==> config.mk <==
export PLATFORM = ihp-sg13g2
export DESIGN_NAME = uart_slave
export DESIGN_NICKNAME = d
export VERILOG_FILES = /design/src/rtl/uart_pkg.sv /design/src/rtl/uart_fifo.sv /design/src/rtl/uart_slave.sv
export SDC_FILE = /design/constraint.sdc
export NUM_CORES = 1
export LEC_CHECK = 0
export BUFFER_PORTS_ARGS = -buffer_cell sg13g2_buf_1
export CORE_MARGIN = 35
export CORE_UTILIZATION = 25
export CTS_CLUSTER_DIAMETER = 50
export DETAILED_ROUTE_END_ITERATION = 16
export PLACE_DENSITY = 0.4
export SYNTH_ARGS = -nofsm -noshare
export SYNTH_HDL_FRONTEND = slang
export SYNTH_SLANG_ARGS = --single-unit
==> constraint.sdc <==
create_clock -name i_clk -period 2.72 [get_ports i_clk]
set_clock_uncertainty 0.05 [all_clocks]
set_input_delay 0.136 -clock i_clk [delete_from_list [all_inputs] [get_ports i_clk]]
set_output_delay 0.136 -clock i_clk [all_outputs]
set_load 0.005 [all_outputs]
==> src/rtl/uart_pkg.sv <==
// Shared definitions for the memory-mapped UART: register map, STATUS bit
// positions and the TX/RX state encodings.
package uart_pkg;

    // Register offsets inside the peripheral window
    localparam logic ADDR_STATUS = 1'b0;
    localparam logic ADDR_DATA   = 1'b1;

    // STATUS / CTRL bit positions
    localparam int unsigned STAT_RX_AVAIL  = 0;
    localparam int unsigned STAT_TX_FULL   = 1;
    localparam int unsigned STAT_OVERRUN   = 2;
    localparam int unsigned STAT_FRAME_ERR = 3;
    localparam int unsigned STAT_TX_IDLE   = 4;
    localparam int unsigned STAT_IE_RX     = 5;
    localparam int unsigned STAT_IE_TX     = 6;

    typedef enum logic [1:0] {
        TxIdle,
        TxStart,
        TxData,
        TxStop
    } tx_state_e;

    typedef enum logic [1:0] {
        RxIdle,
        RxStart,
        RxData,
        RxStop
    } rx_state_e;

endpackage

==> src/rtl/uart_fifo.sv <==
// Synchronous FIFO with show-ahead output. A pop is applied before a push in
// the same cycle, so a full FIFO can accept a push when it is also popped.
module uart_fifo #(
    parameter int unsigned WIDTH = 8,
    parameter int unsigned DEPTH = 16
) (
    input  logic             i_clk,
    input  logic             i_reset,
    input  logic             push,
    input  logic             pop,
    input  logic [WIDTH-1:0] din,
    output logic [WIDTH-1:0] dout,
    output logic             full,
    output logic             empty
);

    localparam int unsigned AW = $clog2(DEPTH);

    logic [WIDTH-1:0] mem [DEPTH];
    logic [AW:0]      wr_ptr_q;
    logic [AW:0]      rd_ptr_q;
    logic             do_push;
    logic             do_pop;

    // Extra pointer bit distinguishes full from empty
    assign empty   = (wr_ptr_q == rd_ptr_q);
    assign full    = (wr_ptr_q[AW] != rd_ptr_q[AW]) && (wr_ptr_q[AW-1:0] == rd_ptr_q[AW-1:0]);
    assign do_pop  = pop & ~empty;
    assign do_push = push & (~full | do_pop);
    assign dout    = mem[rd_ptr_q[AW-1:0]];

    // Pointer update; contents are discarded by reset via the pointers
    always_ff @(posedge i_clk or posedge i_reset) begin
        if (i_reset) begin
            wr_ptr_q <= '0;
            rd_ptr_q <= '0;
        end else begin
            if (do_push) wr_ptr_q <= wr_ptr_q + (AW+1)'(1);
            if (do_pop)  rd_ptr_q <= rd_ptr_q + (AW+1)'(1);
        end
    end

    // Storage write
    always_ff @(posedge i_clk) begin
        if (do_push) mem[wr_ptr_q[AW-1:0]] <= din;
    end

endmodule

==> src/rtl/uart_slave.sv <==
// Memory-mapped 8N1 UART with RX/TX FIFOs, level interrupt and a line-break
// reset request used to force the system back into its loader.
module uart_slave
    import uart_pkg::*;
#(
    parameter int unsigned SYS_FREQ   = 25000000,
    parameter int unsigned BAUD       = 115200,
    parameter int unsigned FIFO_DEPTH = 16,
    parameter int unsigned BREAK_BITS = 20
) (
    input  logic       i_clk,
    input  logic       i_reset,
    input  logic       i_addr,
    input  logic [7:0] i_dat,
    output logic [7:0] o_dat,
    input  logic       i_cs,
    input  logic       i_we,
    output logic       o_ack,
    output logic       o_int,
    input  logic       i_rx,
    output logic       o_tx,
    output logic       o_reset
);

    localparam int unsigned CLKS_PER_BIT = SYS_FREQ / BAUD;
    localparam int unsigned BREAK_CYCLES = BREAK_BITS * CLKS_PER_BIT;
    localparam int unsigned CW           = $clog2(CLKS_PER_BIT);
    localparam int unsigned BW           = $clog2(BREAK_CYCLES + 1);
    localparam logic [CW-1:0] BIT_LAST   = CW'(CLKS_PER_BIT - 1);
    localparam logic [CW-1:0] HALF_LAST  = CW'(CLKS_PER_BIT / 2 - 1);
    localparam logic [BW-1:0] BREAK_MAX  = BW'(BREAK_CYCLES);

    // Bus side
    logic       ack_q, int_q, ie_rx_q, ie_tx_q, overrun_q, frame_err_q;
    logic [7:0] dat_q, status, rd_data;
    logic       accept, rd_en, ctrl_wr, tx_push, rx_pop;

    // FIFOs
    logic [7:0] tx_dout, rx_dout;
    logic       tx_full, tx_empty, rx_full, rx_empty, tx_pop, rx_push;

    // TX shifter
    tx_state_e  tx_state_q, tx_state_d;
    logic [CW-1:0] tx_cnt_q, tx_cnt_d;
    logic [2:0] tx_bit_q, tx_bit_d;
    logic [7:0] tx_shift_q, tx_shift_d;
    logic       tx_line_q, tx_line_d;
    logic       tx_idle;

    // RX sampler and break detector
    logic       rx_meta_q, rx_sync_q, rx_prev_q;
    rx_state_e  rx_state_q, rx_state_d;
    logic [CW-1:0] rx_cnt_q, rx_cnt_d;
    logic [2:0] rx_bit_q, rx_bit_d;
    logic [7:0] rx_shift_q, rx_shift_d;
    logic       frame_err_set, overrun_set;
    logic [BW-1:0] brk_cnt_q, brk_cnt_d;

    assign accept  = i_cs & ~ack_q;
    assign rd_en   = accept & ~i_we;
    assign ctrl_wr = accept & i_we & (i_addr == ADDR_STATUS);
    assign tx_push = accept & i_we & (i_addr == ADDR_DATA);
    assign rx_pop  = rd_en & (i_addr == ADDR_DATA) & ~rx_empty;

    assign tx_idle     = (tx_state_q == TxIdle) & tx_empty;
    // A push into a full FIFO only survives if the bus pops in the same cycle
    assign overrun_set = rx_push & rx_full & ~rx_pop;

    assign o_ack   = ack_q;
    assign o_dat   = dat_q;
    assign o_int   = int_q;
    assign o_tx    = tx_line_q;
    assign o_reset = (brk_cnt_q == BREAK_MAX) & ~rx_sync_q;

    uart_fifo #(.WIDTH(8), .DEPTH(FIFO_DEPTH)) u_tx_fifo (
        .i_clk  (i_clk),
        .i_reset(i_reset),
        .push   (tx_push),
        .pop    (tx_pop),
        .din    (i_dat),
        .dout   (tx_dout),
        .full   (tx_full),
        .empty  (tx_empty)
    );

    uart_fifo #(.WIDTH(8), .DEPTH(FIFO_DEPTH)) u_rx_fifo (
        .i_clk  (i_clk),
        .i_reset(i_reset),
        .push   (rx_push),
        .pop    (rx_pop),
        .din    (rx_shift_q),
        .dout   (rx_dout),
        .full   (rx_full),
        .empty  (rx_empty)
    );

    // STATUS word and read-data mux
    always_comb begin
        status                 = '0;
        status[STAT_RX_AVAIL]  = ~rx_empty;
        status[STAT_TX_FULL]   = tx_full;
        status[STAT_OVERRUN]   = overrun_q;
        status[STAT_FRAME_ERR] = frame_err_q;
        status[STAT_TX_IDLE]   = tx_idle;
        status[STAT_IE_RX]     = ie_rx_q;
        status[STAT_IE_TX]     = ie_tx_q;
        if (i_addr == ADDR_DATA) begin
            rd_data = rx_empty ? 8'h00 : rx_dout;
        end else begin
            rd_data = status;
        end
    end

    // Bus registers: ack, read data, enables, sticky flags (set beats clear), interrupt
    always_ff @(posedge i_clk or posedge i_reset) begin
        if (i_reset) begin
            ack_q       <= 1'b0;
            dat_q       <= 8'h00;
            ie_rx_q     <= 1'b0;
            ie_tx_q     <= 1'b0;
            overrun_q   <= 1'b0;
            frame_err_q <= 1'b0;
            int_q       <= 1'b0;
        end else begin
            ack_q <= accept;
            if (rd_en) dat_q <= rd_data;
            if (ctrl_wr) begin
                ie_rx_q <= i_dat[STAT_IE_RX];
                ie_tx_q <= i_dat[STAT_IE_TX];
            end
            overrun_q   <= overrun_set |
                           (overrun_q & ~(ctrl_wr & i_dat[STAT_OVERRUN]));
            frame_err_q <= frame_err_set |
                           (frame_err_q & ~(ctrl_wr & i_dat[STAT_FRAME_ERR]));
            int_q       <= (ie_rx_q & ~rx_empty) | (ie_tx_q & tx_idle);
        end
    end

    // TX next-state: bit timing, FIFO pop on leaving IDLE or chaining from STOP
    always_comb begin
        tx_state_d = tx_state_q;
        tx_cnt_d   = tx_cnt_q;
        tx_bit_d   = tx_bit_q;
        tx_shift_d = tx_shift_q;
        tx_pop     = 1'b0;
        case (tx_state_q)
            TxIdle: begin
                if (!tx_empty) begin
                    tx_pop     = 1'b1;
                    tx_shift_d = tx_dout;
                    tx_cnt_d   = '0;
                    tx_state_d = TxStart;
                end
            end
            TxStart: begin
                if (tx_cnt_q == BIT_LAST) begin
                    tx_cnt_d   = '0;
                    tx_bit_d   = '0;
                    tx_state_d = TxData;
                end else begin
                    tx_cnt_d = tx_cnt_q + CW'(1);
                end
            end
            TxData: begin
                if (tx_cnt_q == BIT_LAST) begin
                    tx_cnt_d = '0;
                    if (tx_bit_q == 3'd7) begin
                        tx_state_d = TxStop;
                    end else begin
                        tx_bit_d   = tx_bit_q + 3'd1;
                        tx_shift_d = {1'b0, tx_shift_q[7:1]};
                    end
                end else begin
                    tx_cnt_d = tx_cnt_q + CW'(1);
                end
            end
            TxStop: begin
                if (tx_cnt_q == BIT_LAST) begin
                    tx_cnt_d = '0;
                    // Chain straight into the next start bit: no idle gap
                    if (!tx_empty) begin
                        tx_pop     = 1'b1;
                        tx_shift_d = tx_dout;
                        tx_state_d = TxStart;
                    end else begin
                        tx_state_d = TxIdle;
                    end
                end else begin
                    tx_cnt_d = tx_cnt_q + CW'(1);
                end
            end
            default: tx_state_d = TxIdle;
        endcase
        case (tx_state_d)
            TxStart: tx_line_d = 1'b0;
            TxData:  tx_line_d = tx_shift_d[0];
            default: tx_line_d = 1'b1;
        endcase
    end

    // TX state register; line output is registered and idles high
    always_ff @(posedge i_clk or posedge i_reset) begin
        if (i_reset) begin
            tx_state_q <= TxIdle;
            tx_cnt_q   <= '0;
            tx_bit_q   <= '0;
            tx_shift_q <= '0;
            tx_line_q  <= 1'b1;
        end else begin
            tx_state_q <= tx_state_d;
            tx_cnt_q   <= tx_cnt_d;
            tx_bit_q   <= tx_bit_d;
            tx_shift_q <= tx_shift_d;
            tx_line_q  <= tx_line_d;
        end
    end

    // RX next-state: start-bit recheck at half bit, then sample at bit centres
    always_comb begin
        rx_state_d    = rx_state_q;
        rx_cnt_d      = rx_cnt_q;
        rx_bit_d      = rx_bit_q;
        rx_shift_d    = rx_shift_q;
        rx_push       = 1'b0;
        frame_err_set = 1'b0;
        case (rx_state_q)
            RxIdle: begin
                if (rx_prev_q && !rx_sync_q) begin
                    rx_cnt_d   = '0;
                    rx_state_d = RxStart;
                end
            end
            RxStart: begin
                if (rx_cnt_q == HALF_LAST) begin
                    rx_cnt_d = '0;
                    rx_bit_d = '0;
                    // Glitch shorter than half a bit: abandon the frame
                    rx_state_d = rx_sync_q ? RxIdle : RxData;
                end else begin
                    rx_cnt_d = rx_cnt_q + CW'(1);
                end
            end
            RxData: begin
                if (rx_cnt_q == BIT_LAST) begin
                    rx_cnt_d   = '0;
                    rx_shift_d = {rx_sync_q, rx_shift_q[7:1]};
                    if (rx_bit_q == 3'd7) begin
                        rx_state_d = RxStop;
                    end else begin
                        rx_bit_d = rx_bit_q + 3'd1;
                    end
                end else begin
                    rx_cnt_d = rx_cnt_q + CW'(1);
                end
            end
            RxStop: begin
                if (rx_cnt_q == BIT_LAST) begin
                    rx_cnt_d      = '0;
                    rx_state_d    = RxIdle;
                    rx_push       = rx_sync_q;
                    frame_err_set = ~rx_sync_q;
                end else begin
                    rx_cnt_d = rx_cnt_q + CW'(1);
                end
            end
            default: rx_state_d = RxIdle;
        endcase
        if (rx_sync_q) begin
            brk_cnt_d = '0;
        end else if (brk_cnt_q == BREAK_MAX) begin
            brk_cnt_d = brk_cnt_q;
        end else begin
            brk_cnt_d = brk_cnt_q + BW'(1);
        end
    end

    // RX synchronizer, state register and saturating break counter
    always_ff @(posedge i_clk or posedge i_reset) begin
        if (i_reset) begin
            rx_meta_q  <= 1'b1;
            rx_sync_q  <= 1'b1;
            rx_prev_q  <= 1'b1;
            rx_state_q <= RxIdle;
            rx_cnt_q   <= '0;
            rx_bit_q   <= '0;
            rx_shift_q <= '0;
            brk_cnt_q  <= '0;
        end else begin
            rx_meta_q  <= i_rx;
            rx_sync_q  <= rx_meta_q;
            rx_prev_q  <= rx_sync_q;
            rx_state_q <= rx_state_d;
            rx_cnt_q   <= rx_cnt_d;
            rx_bit_q   <= rx_bit_d;
            rx_shift_q <= rx_shift_d;
            brk_cnt_q  <= brk_cnt_d;
        end
    end

endmodule

==> flow_summary.toml, run 1 <==
[worst_setup_path]
cp_slowest_cell = "nor4_2"
rr_worst_depth = 7
max_stage_delay_ps = 500
crit_end = "u_rx_fifo.mem[10][4]"
startpoint_type = "register"
critPathLaunch = "rx_cnt_q[3]"
crit_path_cell_trace = "nor2b_2 -> nand4_1 -> nor4_2 -> buf_1 -> nand4_1 -> buf_1 -> mux2_1"
r2r-end = "u_rx_fifo.mem[10][4]"
required_ps = 2870
r2r-start = "rx_cnt_q[3]"
endpoint_kind = "register"
crit_fanout = 8
cp.arrival_ps = 2320
rrSetupSlack_ps = 550
path_class = "register to register"

[min_path]
hp-class = "primary input to register"

[power]
power_density_nw_per_um2 = 475
swShare = 0.189
share_seq_of_total_power = 0.476
p_leak_nw = 5450
p_comb_frac = 0.144
intPower_mw = 14.0
vdd_ir_drop_max_mv = 6.17
p_switching_mw = 3.26
p_clk_frac = 0.380

[route]
drc = 0
dr.pass1.iters = 5
metal2_length_mm = 29.8
drt-total-wl_mm = 59.2
wl_metal3_mm = 29.0
antenna_left = 0
wl_per_cell_um = 35.0
drt_iter0_markers = 347
metal4_wirelength_um = 462
vias = 10300
avgViaCountPerCell = 6.10

[die]
fp.dieH_um = 418
rows = 91
core_area_um2 = 120000
dieArea_um2 = 175000
tap_cells = 0
io_pins = 26
fp.dieW_um = 418
start_util = 0.253

[synthesis]
synth_cells = 1288
synth-seq-area-share = 0.564
syn_area_per_cell_um2 = 23.6
ys_ff_latch = 349
synth-main-ff-cell = "dfrbpq_1"
yosys_warnings = 1
yosysUniqueCellTypes = 35
syn_area_um2 = 30300

[outcome]
failed_checks = "max-fanout violations"
status = "finished, violations left"

[clock_tree]
cts-buffers-inserted = 75
clock_sinks = 349
cts-resized-gates = 0
clock_path_buffers = 3
path_clk_slew_ps = 20
htree_levels = 4
clk_latency_ps = 320
cts_tree = "built"
clock-root-buffer = "buf_16"

[sta]
final_max_slew_viol_count = 0
tns_ps = 0
timing_hold_violations_final = 0
drv_fanout = 1
tightestPinTransition_ps = 749
max-slew-margin-rel = 0.701
clock.fmax_mhz = 460
setup_viol = 0
layout_min_cycle_time_ps = 2170
fin_crit_sh = 0.798
rsz0062_at_grt = "false"

[grt]
grt_max_degree = 17
grt_pass1_wl_mm = 87.8
grt_overflow_total = 0
grt_pass1_vias = 11300
grtUsageTotal = 0.0437
antenna_found_initial = 0

[place]
place_congestion = 0.470
port_buffers = 25
dpl-instance-area_um2 = 32100
hpwl_mm = 42.4

[layout]
final_area_um2 = 36300
nets = 1669
num_antenna_cells = 0
drive_gt1_frac = 0.0685
area_growth_pct = 19.7

[job]
drv_cap = 0
sequential cells by signal, summed over array words and instances (netlist names), 5 cells and up:
signal,count
rx_shift_q,8
u_rx_fifo.rd_ptr_q,5
u_tx_fifo.mem,128
tx_cnt_q,8
o_dat,8
u_rx_fifo.mem,128
u_tx_fifo.rd_ptr_q,5
u_rx_fifo.wr_ptr_q,5
brk_cnt_q,13
tx_shift_q,8
rx_cnt_q,8
u_tx_fifo.wr_ptr_q,5
worst min path at each step:
stage,from,to,cells after the start
3_3_place_gp,rx_meta_q,rx_sync_q,0
3_5_place_dp,rx_meta_q,rx_sync_q,0
6_report,i_we,u_tx_fifo.wr_ptr_q[1],4
2_1_floorplan,rx_meta_q,rx_sync_q,0
5_1_grt,i_we,u_tx_fifo.wr_ptr_q[1],4
4_1_cts,i_we,u_tx_fifo.wr_ptr_q[1],4
critical path, delay by kind of cell, from the launching register on:
kind	cells	cell delay (ps)
AND/OR/NAND/NOR	4	1110
flip-flops	1	220
multiplexers	1	180
buffers and inverters	2	490
cell families after synthesis:
group / count (synthesis) / share of synthesized area
compound gates: 123 / 0.0410
xor+xnor: 50 / 0.0239
buf+inv: 163 / 0.0466
flops: 349 / 0.564
mux: 334 / 0.243
other cells: 1 / 0.000239
simple gates: 268 / 0.0820
cells in the final DEF (no fill, tap or decap), types with 37 or more instances in the layout:
cell      instances
a22oi_1          37
and2_1           37
buf_1           158
buf_16           81
dfrbpq_1        349
mux2_1          269
mux4_1           65
nand2_1          40
nor2_1           39
o21ai_1          39
tiehi           256
through the flow:
stage,total power [mW],instances,hold WS [ps],util,worst slack [ps]
after floorplan,10.2,1543,134,-,721
after global placement,10.8,1569,137,0.268,415
after detailed placement,10.8,1569,139,0.268,446
after CTS,17.4,1694,38.1,0.303,434
after global routing,17.8,1694,53.1,0.303,288
final,17.3,1694,85.2,0.303,548
area by class of cell:
type / count / area, um^2
fill: 7646 / 83400
multi-input combinational: 775 / 11800
inverter: 27 / 147
clock buffer: 89 / 3860
sequential: 349 / 17100
clock inverter: 27 / 205
tie: 256 / 1860
timing repair buffer: 171 / 1330
synth_stat cells, drive strengths merged (4+ instances only):
master  number  area share
and2        37       0.011
a221oi       8      0.0038
and3         4      0.0017
nor2b       23      0.0070
mux4        65       0.082
nor3        27      0.0081
mux2       269        0.16
a21oi       35       0.011
inv         27      0.0048
dfrbpq     349        0.56
xnor2       32       0.015
nor2        40      0.0097
or3         12      0.0050
o21ai       39       0.012
buf        136       0.042
a22oi       37       0.013
a21o         4      0.0017
nor4         7      0.0032
nand3       22      0.0066
nand2       40      0.0096
nand4       31       0.011
nand2b      13      0.0039
xor2        18      0.0086
power groups by stage:
stage	Sequential, mW	Clock [mW]	Combinational (mW)
after global placement	8.28	0	2.50
after detailed placement	8.28	0	2.50
after CTS	8.23	6.64	2.52
final	8.22	6.55	2.48
after global routing	8.28	6.86	2.68
after floorplan	8.11	0	2.12
per-layer routing:
layer	GRT usage	up-vias	part of all wire
Metal1	-	5483	-
Metal2	0.0982	4769	0.50
Metal3	0.0781	83	0.49
Metal4	0	4	0.0078
Metal5	0	-	0.00014
timing repair:
| action | 4_1_cts | 5_1_grt |
|---|---|---|
| hold buffers | 9 | 0 |
| hold endpoints to repair | 20 | 0 |
| setup buffers | 0 | 0 |
No activity file was read; power rests on OpenSTA's default activity.
==> inputs of run 2 (changes only) <==
clock period = 2 ns   (was 2.72 ns; I/O delays follow)
==> flow_summary.toml, run 2 (same netlist as run 1, synthesis figures left out) <==
[place]
hpwl_mm = 42.6
place_congestion = 0.473
dpl-instance-area_um2 = 32400
port_buffers = 25

[die]
rows = 91
dieArea_um2 = 175000
fp.dieH_um = 418
core_area_um2 = 120000
fp.dieW_um = 418
io_pins = 26
tap_cells = 0
start_util = 0.253

[clock_tree]
clock_path_buffers = 3
clock-root-buffer = "buf_16"
clk_latency_ps = 340
htree_levels = 4
path_clk_slew_ps = 20
clock_sinks = 349
cts_tree = "built"
cts-buffers-inserted = 77

[route]
wl_per_cell_um = 34.1
dr.pass1.iters = 4
metal2_length_mm = 28.9
drt-total-wl_mm = 58.8
antenna_left = 0
drt_iter0_markers = 341
avgViaCountPerCell = 6.05
vias = 10400
wl_metal3_mm = 29.6
drc = 0
metal4_wirelength_um = 284

[sta]
rsz0062_at_grt = "false"
hold_ws_ps = 64.8
fin_crit_sh = 0.883
timing_hold_violations_final = 0
drv_fanout = 1
layout_min_cycle_time_ps = 1770
tns_ps = 0
setup_viol = 0
tightestPinTransition_ps = 450
final_max_slew_viol_count = 0
max-slew-margin-rel = 0.821
clock.fmax_mhz = 567

[grt]
grt_pass1_vias = 11600
grt_pass1_wl_mm = 87.9
grt_overflow_total = 0
grtUsageTotal = 0.0435
grt_max_degree = 17
antenna_found_initial = 0

[power]
p_leak_nw = 5430
power_density_nw_per_um2 = 641
total_power_mw = 23.5
vdd_ir_drop_max_mv = 7.11

[layout]
num_antenna_cells = 0
fin_util = 0.306
nets = 1699
final_area_um2 = 36700
final_common_cell = "dfrbpq_1"
fillCellCount = 7662
area_growth_pct = 20.9
mostFrequentLayoutCells = "349 x dfrbpq_1, 269 x mux2_1, 256 x tiehi, 143 x buf_1, 83 x buf_16"
drive_gt1_frac = 0.0881

[worst_setup_path]
path_class = "register to register"
cp.arrival_ps = 1920
r2r-end = "u_rx_fifo.mem[13][0]"
crit_fanout = 8
rr_worst_depth = 8
endpoint_kind = "register"
required_ps = 2160
rrSetupSlack_ps = 230
startpoint_type = "register"
r2r-start = "rx_cnt_q[3]"

[min_path]
hp-class = "primary input to register"
worstHoldStart = "i_addr"
holdPathEnd = "u_tx_fifo.wr_ptr_q[1]"
hold_path_depth = 4

[outcome]
failed_checks = "max-fanout violations"
status = "finished, violations left"

[job]
drv_cap = 0
run 2: routing by layer:
metal   up-vias  track usage  part of all wire
Metal5        -            0                 0
Metal4        0            0            0.0048
Metal3       59       0.0802              0.50
Metal2     4836       0.0949              0.49
Metal1     5546            -                 -
run 2: how the worst max path moves through the flow:
stage / end / slack, ps / depth (start not counted) / start
floorplan: brk_cnt_q[0] / 40 / 1 / i_reset
global placement: u_rx_fifo.mem[11][3] / 240 / 8 / rx_cnt_q[3]
detailed placement: u_rx_fifo.mem[11][5] / 220 / 8 / rx_cnt_q[3]
CTS: u_rx_fifo.mem[11][7] / 190 / 8 / rx_cnt_q[3]
global route: u_rx_fifo.mem[0][2] / 10 / 8 / rx_cnt_q[4]
finish: u_rx_fifo.mem[13][0] / 230 / 8 / rx_cnt_q[3]
run 2: where the power goes:
group	switching, mW	internal, mW
Clock	2.67	6.27
Sequential	0.446	10.7
Combinational	1.29	2.09
run 2: area by class of cell:
| type | instances | area [um^2] | share of cell area |
|---|---|---|---|
| multi-input cells | 775 | 11800 | 0.322 |
| inverters | 27 | 147 | 0.00401 |
| clock inverters | 32 | 223 | 0.00609 |
| repair buffers | 199 | 1640 | 0.0447 |
| tie cells | 256 | 1860 | 0.0507 |
| flip-flops and latches | 349 | 17100 | 0.466 |
| clock buffers | 88 | 3880 | 0.106 |
run 2: per-stage QoR:
step | cells | setup slack [ps]
final | 1726 | 235
after global routing | 1726 | 11.3
after CTS | 1725 | 186
after detailed placement | 1594 | 220
after global placement | 1594 | 241
after floorplan | 1543 | 37.3
run 2: repair_timing:
| action | CTS | global route |
|---|---|---|
| setup endpoints to repair | 0 | 1 |
| endpoints found under the hold margin | 24 | 1 |
| resized for setup | 0 | 1 |
| hold buffers | 11 | 1 |
| setup buffers | 0 | 0 |
run 2: critical path, stage by stage (launching register included):
cell and delay (ps):
dfrbpq_1 220, nor2b_2 140, nand4_1 180, nor4_2 170
buf_2 170, buf_1 180, nand4_1 150, buf_2 200
mux2_1 170
==> inputs of run 3 (changes only) <==
PLACE_DENSITY = unset   (was 0.4)
SLEW_MARGIN = 20   (was unset)
==> flow_summary.toml, run 3 (same netlist as run 1, synthesis figures left out) <==
[power]
vdd_ir_drop_max_mv = 7.81
p_leak_nw = 5500
power_density_nw_per_um2 = 593

[sta]
layout_min_cycle_time_ps = 1890
final_max_slew_viol_count = 0
drv_fanout = 0
setup_viol = 0
clock.fmax_mhz = 530
timing_hold_violations_final = 0
rsz0062_at_grt = "false"
tightestPinTransition_ps = 784
max-slew-margin-rel = 0.687
fin_crit_sh = 0.944
tns_ps = 0

[layout]
fillCellCount = 7631
drive_gt1_frac = 0.0604
area_growth_pct = 16.1
nets = 1677
final_common_cell = "dfrbpq_1"
mostFrequentLayoutCells = "349 x dfrbpq_1, 269 x mux2_1, 256 x tiehi, 155 x buf_1, 65 x mux4_1"
fin_util = 0.294
seqCellArea_um2 = 17100
num_antenna_cells = 0
multi_input_area_um2 = 11800

[die]
fp.dieW_um = 418
fp.dieH_um = 418
core_area_um2 = 120000
tap_cells = 0
rows = 91
start_util = 0.253
io_pins = 26
dieArea_um2 = 175000

[grt]
antenna_found_initial = 2
grtUsageTotal = 0.0386
grt_max_degree = 9
grt_overflow_total = 0
grt_pass1_wl_mm = 81.0
grt_pass1_vias = 11200

[job]
drv_cap = 0

[clock_tree]
cts-buffers-inserted = 55
htree_levels = 3
clock_sinks = 349
clk_latency_ps = 280
clock_path_buffers = 3
cts_tree = "built"
path_clk_slew_ps = 20
clock-root-buffer = "buf_16"

[worst_setup_path]
startpoint_type = "register"
cp.arrival_ps = 2000
path_class = "register to register"
endpoint_kind = "register"
required_ps = 2110
crit_fanout = 8

[route]
metal4_wirelength_um = 661
avgViaCountPerCell = 6.22
metal2_length_mm = 27.2
dr.pass1.iters = 4
wl_per_cell_um = 31.3
antenna_left = 0
vias = 10400
drc = 0
drt_iter0_markers = 413
wl_metal3_mm = 24.5
drt-total-wl_mm = 52.4

[outcome]
status = "finished clean"

[place]
place_congestion = 0.473
port_buffers = 25
hpwl_mm = 38.1

[min_path]
hp-class = "primary input to register"
-- run 3: cell types whose count changed in the layout (fill, tap and decap cells not counted) --
cell           change
buf_16            -26
inv_4              -4
dlygate4sd3_1      -2
inv_2              -7
buf_4              +7
buf_2             -17
inv_1             -13
buf_8              -4
buf_1             +12
-- run 3: area by class of cell --
cell class,instances,area share
clock buffer,58,0.0741
clock inverter,8,0.00165
inverter,27,0.00417
multi-input combinational,775,0.335
sequential,349,0.485
tie,256,0.0527
timing repair buffer,199,0.0466
-- run 3: where the power goes --
group | switching (mW) | internal (mW)
sequential | 0.380 | 10.7
clock | 2.12 | 4.20
combinational | 1.34 | 2.11
total | 3.84 | 17.0
-- run 3: worst max-delay path, stage by stage (launching register included) --
cell and delay [ps]:
dfrbpq_1 200, and2_1 110, nand4_1 190, nor4_2 120
buf_2 130, buf_1 160, buf_1 160, buf_2 150
nand4_1 150, buf_2 190, mux2_1 160
-- run 3: final timing paths --
path / endpoint / startpoint / cells after the start / slack (ps)
min in group asynchronous: u_rx_fifo.wr_ptr_q[1] / i_reset / 2 / 180
min: u_tx_fifo.wr_ptr_q[1] / i_we / 4 / 80
max in group asynchronous: brk_cnt_q[6] / i_reset / 4 / 1220
min reg2reg: rx_sync_q / rx_meta_q / 0 / 140
max reg2reg: u_rx_fifo.mem[14][4] / rx_cnt_q[6] / 10 / 110
max: u_rx_fifo.mem[14][4] / rx_cnt_q[6] / 10 / 110
-- run 3: routing by layer --
metal,part of all wire,track usage
Metal3,0.47,0.0655
Metal4,0.013,0.000141
Metal5,0.00053,0
Metal2,0.52,0.0908
-- run 3: through the flow --
step                      cells  setup slack, ps  instance area [um^2]  hold slack (ps)  power (mW)
after floorplan            1543             37.3                 32200              101        13.9
after global placement     1595             43.5                 32400              135        14.5
after detailed placement   1595             26.3                 32400              135        14.6
after CTS                  1671            0.677                 35200             8.36        21.0
after global routing       1672             15.1                 35200             24.5        21.5
final                      1672              112                 35200             76.0        20.9
-- run 3: repair_timing --
action | in CTS | in global routing
resized for setup | 0 | 6
setup buffers | 0 | 2
hold buffers | 10 | 0
hold endpoints to repair | 20 | 0
endpoints found under the setup margin | 0 | 59
